File: src/rtl/alu_access_ctrl.sv
// Round-robin access controller for a shared combinational FP ALU.
// Holds ALU inputs for SETTLE_CYCLES, captures result/flags, returns a tagged response.
module alu_access_ctrl #(
    parameter int unsigned SETTLE_CYCLES = 2
) (
    input  logic        clk,
    input  logic        rst_n,
    input  logic        req0_valid,
    input  logic        req1_valid,
    output logic        req0_ready,
    output logic        req1_ready,
    input  logic [31:0] req0_operand_a,
    input  logic [31:0] req1_operand_a,
    input  logic [31:0] req0_operand_b,
    input  logic [31:0] req1_operand_b,
    input  logic [2:0]  req0_operation,
    input  logic [2:0]  req1_operation,
    output logic [31:0] alu_operand_a,
    output logic [31:0] alu_operand_b,
    output logic [2:0]  alu_operation,
    input  logic [31:0] alu_result,
    input  logic        alu_exception,
    input  logic        alu_overflow,
    input  logic        alu_underflow,
    output logic        resp_valid,
    input  logic        resp_ready,
    output logic        resp_id,
    output logic [31:0] resp_result,
    output logic        resp_exception,
    output logic        resp_overflow,
    output logic        resp_underflow,
    output logic        busy
);

    // state | meaning
    // IDLE  | waiting for a request; ALU parked
    // ISSUE | ALU inputs driven, settle counter running
    // RESP  | response held until consumer accepts; ALU parked
    typedef enum logic [1:0] {
        IDLE  = 2'd0,
        ISSUE = 2'd1,
        RESP  = 2'd2
    } state_t;

    localparam logic [3:0] SETTLE_LOAD = 4'(SETTLE_CYCLES - 1);

    state_t      state_q, state_d;
    logic        last_grant_q, last_grant_d;
    logic        id_q, id_d;
    logic [31:0] opa_q, opa_d;
    logic [31:0] opb_q, opb_d;
    logic [2:0]  op_q, op_d;
    logic [3:0]  cnt_q, cnt_d;
    logic [31:0] res_q, res_d;
    logic        exc_q, exc_d;
    logic        ovf_q, ovf_d;
    logic        unf_q, unf_d;

    logic        idle;
    logic        grant;
    logic        accept;
    logic [31:0] sel_a;
    logic [31:0] sel_b;
    logic [2:0]  sel_op;

    // With both valid the port that did not win last time gets the grant.
    assign idle   = (state_q == IDLE);
    assign grant  = (req0_valid && req1_valid) ? ~last_grant_q : req1_valid;
    assign accept = idle && (req0_valid || req1_valid);

    assign req0_ready = idle && req0_valid && !grant;
    assign req1_ready = idle && req1_valid && grant;

    assign sel_a  = grant ? req1_operand_a : req0_operand_a;
    assign sel_b  = grant ? req1_operand_b : req0_operand_b;
    assign sel_op = grant ? req1_operation : req0_operation;

    always_ff @(posedge clk or negedge rst_n) begin
        if (!rst_n) begin
            state_q      <= IDLE;
            last_grant_q <= 1'b1;
            id_q         <= 1'b0;
            opa_q        <= '0;
            opb_q        <= '0;
            op_q         <= '0;
            cnt_q        <= '0;
            res_q        <= '0;
            exc_q        <= 1'b0;
            ovf_q        <= 1'b0;
            unf_q        <= 1'b0;
        end else begin
            state_q      <= state_d;
            last_grant_q <= last_grant_d;
            id_q         <= id_d;
            opa_q        <= opa_d;
            opb_q        <= opb_d;
            op_q         <= op_d;
            cnt_q        <= cnt_d;
            res_q        <= res_d;
            exc_q        <= exc_d;
            ovf_q        <= ovf_d;
            unf_q        <= unf_d;
        end
    end

    always_comb begin
        state_d      = state_q;
        last_grant_d = last_grant_q;
        id_d         = id_q;
        opa_d        = opa_q;
        opb_d        = opb_q;
        op_d         = op_q;
        cnt_d        = cnt_q;
        res_d        = res_q;
        exc_d        = exc_q;
        ovf_d        = ovf_q;
        unf_d        = unf_q;

        case (state_q)
            IDLE: begin
                if (accept) begin
                    opa_d        = sel_a;
                    opb_d        = sel_b;
                    op_d         = sel_op;
                    id_d         = grant;
                    last_grant_d = grant;
                    if (sel_op != 3'd0) begin
                        cnt_d   = SETTLE_LOAD;
                        state_d = ISSUE;
                    end else begin
                        // Illegal opcode: answer immediately, never touch the ALU.
                        res_d   = '0;
                        exc_d   = 1'b1;
                        ovf_d   = 1'b0;
                        unf_d   = 1'b0;
                        state_d = RESP;
                    end
                end
            end
            ISSUE: begin
                if (cnt_q == 4'd0) begin
                    res_d   = alu_result;
                    exc_d   = alu_exception;
                    ovf_d   = alu_overflow;
                    unf_d   = alu_underflow;
                    state_d = RESP;
                end else begin
                    cnt_d = cnt_q - 4'd1;
                end
            end
            RESP: begin
                if (resp_ready) begin
                    state_d = IDLE;
                end
            end
            default: begin
                state_d = IDLE;
            end
        endcase
    end

    assign alu_operand_a = (state_q == ISSUE) ? opa_q : '0;
    assign alu_operand_b = (state_q == ISSUE) ? opb_q : '0;
    assign alu_operation = (state_q == ISSUE) ? op_q  : '0;

    assign resp_valid     = (state_q == RESP);
    assign resp_id        = id_q;
    assign resp_result    = res_q;
    assign resp_exception = exc_q;
    assign resp_overflow  = ovf_q;
    assign resp_underflow = unf_q;
    assign busy           = !idle;

endmodule

File: config.mk
export PLATFORM = ihp-sg13g2
export DESIGN_NAME = alu_access_ctrl
export DESIGN_NICKNAME = d
export VERILOG_FILES = /design/src/rtl/alu_access_ctrl.sv
export SDC_FILE = /design/constraint.sdc
export NUM_CORES = 1
export LEC_CHECK = 0
export BUFFER_PORTS_ARGS = -buffer_cell sg13g2_buf_4
export CAP_MARGIN = 15
export CORE_UTILIZATION = 45
export CTS_CLUSTER_SIZE = 5
export DETAILED_ROUTE_END_ITERATION = 8
export PLACE_DENSITY = 0.85
export SYNTH_ARGS = -nofsm -noshare
export SYNTH_HDL_FRONTEND = slang
export SYNTH_SLANG_ARGS = --single-unit
File: constraint.sdc
create_clock -name clk -period 1.2 [get_ports clk]
set_clock_uncertainty 0.15 [all_clocks]
set_input_delay 0.12 -clock clk [delete_from_list [all_inputs] [get_ports clk]]
set_output_delay 0.12 -clock clk [all_outputs]
set_load 0.005 [all_outputs]
==> results.yml, run 1 <==
power_and_ir_drop:
  ir_drop_v: 0.01204
  power_density_nw_per_um2: 1025
  p_total_w: 0.02132
  power_leakage_nw: 471.4
drt:
  drtIter0Drc: 806
  wirelength_um: 44560
  metal4_length_um: 4623
  metal2_length_um: 24960
  via_per_inst: 6.416
  metal3_length_um: 14900
  dr_total_vias: 7616
  drt_pass1_iterations: 5
  top_layer: "Metal5"
  wl_per_cell_um: 37.54
  drtAntennaViolNets: 0
  drc_errors: 0
synth:
  syn-num-nets: 782
  syn_inst: 608
  ys_ff_latch: 110
  avgSynthCellArea_um2: 17.70
  ys_seq_area_share_pct: 50.08
  yosys_warnings: 1
  netlist_area_um2: 10760
  yosysUniqueCellTypes: 25
global_route:
  grt_pass1_vias: 6884
  gr-total-overflow: 0
  grt_max_degree: 17
  grt.total_usage_pct: 14.34
  grt_pass1_wl_um: 56730
  grt_antenna_before_repair: 0
run:
  cap_viol_max_count: 0
setup_path:
  path_class: "reg2reg"
  cp.arrival_ns: 1.43
  r2r_slack_ns: -0.22
  crit_path_start_kind: "flip-flop"
  cp-end-kind: "flip-flop"
  worst-path-max-fanout: 6
  cp_data_required_time_ns: 1.21
sta:
  fin_crit_sh_pct: 118.5
  maxSlewViolCount: 0
  rsz0062_at_grt: "true"
  tightest_slew_ns: 0.2463
  final.setup.worst_slack_ns: -0.2221
  drv_fanout: 1
  hold_viol: 0
  fmax_ghz: 0.7032
  slew_headroom_pct: 90.18
  period_needed_ns: 1.422
  setup_violations: 175
final_layout:
  stdcell_area_um2: 20800
  nets: 1361
  area_growth_pct: 93.31
  nFillCells: 556
  n_antenna_cell: 0
  seq_area_um2: 5394
  multi_input_area_um2: 4830
  final_cell_mix: "282 x buf_4, 170 x dlygate4sd3_1, 107 x dfrbpq_1, 85 x nand3_1, 84 x mux2_1"
  drive_gt1_share_pct: 38.42
  final_common_cell: "buf_4"
worst_hold_path:
  hp-class: "in2reg"
clock_tree:
  cts_buffers: 17
  ctsHtreeMaxLevel: 4
  cts_tree: "done"
  clkLatencyLatePin_ns: 0.29
  clkSinkCount: 110
  max-clock-path-buffers: 2
  clock-root-buffer: "buf_8"
  clk_pin_slew_ns: 0.03
floorplan:
  core_um2: 23300
  initial_utilization_pct: 46.19
  fp.dieW_um: 189.6
  chipHeight_um: 189.6
  io_pins: 281
  taps: 0
  rows: 40
  fp.dieArea_um2: 35960
place:
  io_buffers: 280
  dp_hpwl_um: 23820
  place.gp.congestion: 0.5783
  place_area_um2: 15650
outcome:
  failed_checks: "fanout limit, setup timing"
  outcome: "finished, violations left"
## sequential cells by signal (all words and copies together), names as in the netlist
signal / cells
cnt_q: 4
last_grant_q: 1
op_q: 3
opa_q: 32
opb_q: 32
resp_exception: 1
resp_id: 1
resp_overflow: 1
resp_result: 32
resp_underflow: 1
state_q: 2
## cells in the mapped netlist
cell,count,area (µm²)
nand2b_1,3,27.22
and3_1,1,12.70
and2_1,71,644.1
a221oi_1,2,29.03
nand3_1,85,771.1
a22oi_1,2,21.70
nor2_2,1,10.89
a21o_1,3,38.10
nor3_1,4,36.29
or4_1,1,14.52
or2_1,4,36.29
buf_2,26,235.9
nand2_1,87,631.4
buf_4,10,145.2
nor2_1,5,36.29
nand4_1,34,370.1
nor2b_1,2,18.14
dfrbpq_1,110,5389
inv_1,8,43.55
buf_1,9,65.32
o21ai_1,39,353.8
a21oi_1,6,54.43
mux2_1,84,1524
buf_8,10,235.9
nor3_2,1,16.33
## layout make-up
| cell class | count | area share, % |
|---|---|---|
| Clock inverter | 2 | 0.05233 |
| Clock buffer | 17 | 3.602 |
| Sequential cell | 110 | 25.93 |
| Inverter | 8 | 0.2268 |
| Timing Repair Buffer | 615 | 46.97 |
| Multi-Input combinational cell | 435 | 23.22 |
## cell families after synthesis
family                 after synthesis  synth area share [%]
AO/OA/AOI/OAI                       52                 4.619
buffers and inverters               63                 6.744
flip-flops                         110                 50.08
multiplexers                        84                 14.16
AND/OR/NAND/NOR                    299                 24.40
## timing repair
action,CTS,global route
hold buffers,170,0
pin swaps,15,78
endpoints found under the hold margin,108,0
resized for setup,61,122
setup buffers,21,23
endpoints found under the setup margin,101,173
## worst paths after layout
check	from	cells after the start	to
hold reg to reg	opb_q[22]	1	opb_q[22]
setup reg to reg	state_q[0]	10	opa_q[9]
min in group asynchronous	rst_n	3	opb_q[14]
setup / recovery	state_q[0]	10	opa_q[9]
max in group asynchronous	rst_n	4	opa_q[8]
hold / removal	req1_operand_b[26]	3	opb_q[26]
## power by group
part | switching [W] | internal (W)
clock network | 0.00109 | 0.00200
registers | 0.000836 | 0.00747
logic | 0.00392 | 0.00600
total | 0.00585 | 0.0155
## metal layers
layer	up-vias	GRT usage (%)
Metal1	3361	-
Metal2	3734	42.58
Metal3	514	17.02
Metal4	7	0.8943
Metal5	-	0
## critical path, stage by stage (launching register included)
cell      delay (ns)
dfrbpq_2        0.19
buf_1           0.08
nor2_2          0.11
inv_2           0.06
nor3_2          0.18
buf_1           0.13
buf_2           0.09
buf_8           0.10
buf_8           0.08
nand2_2         0.06
nand3_1         0.06
## through the flow
stage / setup slack, ns / util [%] / setup TNS, ns / cells / hold slack [ns]
floorplan: 0.06813 / - / 0 / 608 / 0.06701
detailed placement: -0.2277 / 67.18 / -9.362 / 961 / 0.1453
finish: -0.2221 / 89.29 / -17.79 / 1187 / 0.01653
global route: -0.2769 / 89.29 / -27.42 / 1187 / 0.008538
global placement: -0.0001688 / 67.12 / -0.0001688 / 959 / 0.1376
CTS: -0.1640 / 84.61 / -9.079 / 1169 / 0.0003067
No activity file was read; power rests on OpenSTA's default activity.
==> run 2, diff against run 1 <==
--- a/config.mk
+++ b/config.mk
@@ -7,10 +7,11 @@
 export LEC_CHECK = 0
 export BUFFER_PORTS_ARGS = -buffer_cell sg13g2_buf_4
 export CAP_MARGIN = 15
-export CORE_UTILIZATION = 45
+export CORE_UTILIZATION = 50
 export CTS_CLUSTER_SIZE = 5
 export DETAILED_ROUTE_END_ITERATION = 8
-export PLACE_DENSITY = 0.85
+export PLACE_DENSITY = 0.89
+export SKIP_CTS_REPAIR_TIMING = 1
 export SYNTH_ARGS = -nofsm -noshare
 export SYNTH_HDL_FRONTEND = slang
 export SYNTH_SLANG_ARGS = --single-unit
==> constraint.sdc (replaced) <==
create_clock -name clk -period 1.33 [get_ports clk]
set_clock_uncertainty 0.15 [all_clocks]
set_input_delay 0.133 -clock clk [delete_from_list [all_inputs] [get_ports clk]]
set_output_delay 0.133 -clock clk [all_outputs]
set_load 0.005 [all_outputs]
==> results.yml, run 2 (synthesis gave the netlist of run 1 again) <==
global_route:
  grt.total_usage_pct: 12.20
  grt_pass1_vias: 5941
  grt_antenna_before_repair: 0
  grt_max_degree: 17
  grt_pass1_wl_um: 45320
  gr-total-overflow: 0
place:
  dp_cells: 940
  io_buffers: 280
  dp_hpwl_um: 24750
  place.gp.congestion: 0.5942
sta:
  fin_crit_sh_pct: 110.6
  final.setup.worst_slack_ns: -0.1404
  slew_headroom_pct: 88.27
  fmax_ghz: 0.6801
  maxSlewViolCount: 0
  rsz0062_at_grt: "true"
  tightest_slew_ns: 0.2940
  tns_ns: -7.330
  setup_violations: 121
  whs_ns: -0.006815
  period_needed_ns: 1.470
  hold_viol: 1
  drv_fanout: 1
drt:
  metal3_length_um: 15700
  via_per_inst: 7.026
  metal2_length_um: 23830
  dr_total_vias: 8038
  wirelength_um: 47250
  drtAntennaViolNets: 0
  drc_errors: 0
  drt_pass1_iterations: 5
  drtIter0Drc: 973
  wl_per_cell_um: 41.30
  metal4_length_um: 7689
final_layout:
  seq_area_um2: 5392
  multi_input_area_um2: 4681
  fin_cells: 1144
  post-route-util_pct: 92.20
  final_cell_mix: "275 x buf_4, 156 x dlygate4sd3_1, 108 x dfrbpq_1, 85 x nand2_1, 85 x nand3_1"
  area_growth_pct: 80.17
  drive_gt1_share_pct: 33.22
  nets: 1318
  final_common_cell: "buf_4"
  n_antenna_cell: 0
  nFillCells: 429
worst_hold_path:
  hp-class: "in2reg"
  holdCritStartpoint: "req0_operand_a[5]"
  hold_depth: 3
  hold_end: "opa_q[5]"
floorplan:
  taps: 0
  rows: 38
  fp.dieW_um: 181.7
  initial_utilization_pct: 51.17
  core_um2: 21030
  fp.dieArea_um2: 33020
  io_pins: 281
  chipHeight_um: 181.7
setup_path:
  cp-end-kind: "output port"
  r2r_slack_ns: -0.12
  reg2reg_to: "resp_result[20]"
  cp.arrival_ns: 1.19
  reg2reg_from: "cnt_q[3]"
  cp_data_required_time_ns: 1.05
  crit_path_start_kind: "flip-flop"
  worst-path-max-fanout: 7
  rr_worst_depth: 6
  path_class: "reg2out"
run:
  cap_viol_max_count: 0
clock_tree:
  cts_buffers: 17
  clkSinkCount: 110
  ctsHtreeMaxLevel: 4
  clk_pin_slew_ns: 0.03
  clock-root-buffer: "buf_8"
  max-clock-path-buffers: 2
  clkLatencyLatePin_ns: 0.30
  cts_tree: "done"
power_and_ir_drop:
  power_leakage_nw: 390.5
  p_total_w: 0.01868
  power_density_nw_per_um2: 963.4
  ir_drop_v: 0.02387
outcome:
  failed_checks: "hold timing, fanout limit, setup timing"
  outcome: "finished, violations left"
## run 2: cell types whose count changed in the layout (fill, tap and decap cells not counted), moves of 2 or more
cell           change
and2_2             +2
nand2_2           -36
dlygate4sd3_1     -14
nand2_1           +36
buf_4              -7
and2_1             -2
buf_1              +7
buf_8             -17
buf_16            -13
## run 2: critical path, stage by stage, from the launching register on
cell      delay (ns)
dfrbpq_2        0.19
nor2b_2         0.15
buf_8           0.13
buf_16          0.09
buf_1           0.09
and2_1          0.14
buf_8           0.09
## run 2: worst max path at each step
stage,cells past startpoint,slack (ns),to,start
6_report,6,-0.14,alu_operation[2],state_q[0]
5_1_grt,5,-0.20,alu_operand_a[26],state_q[0]
4_1_cts,6,-0.24,alu_operand_a[0],state_q[0]
3_5_place_dp,5,-0.01,resp_result[20],cnt_q[0]
3_3_place_gp,6,0.04,resp_result[19],cnt_q[0]
2_1_floorplan,5,0.20,resp_exception,cnt_q[0]
## run 2: area by class of cell
class / count / share of cell area [%]
repair buffers: 572 / 43.89
flip-flops and latches: 110 / 27.81
multi-input cells: 435 / 24.14
clock buffers: 17 / 3.865
inverters: 8 / 0.2340
clock inverters: 2 / 0.05615
## run 2: through the flow
step,worst slack [ns],area [µm²],hold slack [ns]
2_1_floorplan,0.1981,10760,0.08001
3_3_place_gp,0.03926,15200,0.1275
3_5_place_dp,-0.01167,15200,0.1467
4_1_cts,-0.2415,15960,-0.1522
5_1_grt,-0.2013,19390,-0.02073
6_report,-0.1404,19390,-0.006815
## run 2: metal layers
metal	GRT usage (%)	up-vias	part of all wire (%)
Metal1	-	3267	-
Metal2	34.18	3983	50
Metal3	16.18	780	33
Metal4	0.6522	8	16
Metal5	0	-	0.068
## run 2: power by group
part | switching [W] | total [W] | internal [W]
combinational | 0.00355 | 0.00823 | 0.00468
clock | 0.00107 | 0.00288 | 0.00181
sequential | 0.000837 | 0.00757 | 0.00673
total | 0.00546 | 0.0187 | 0.0132
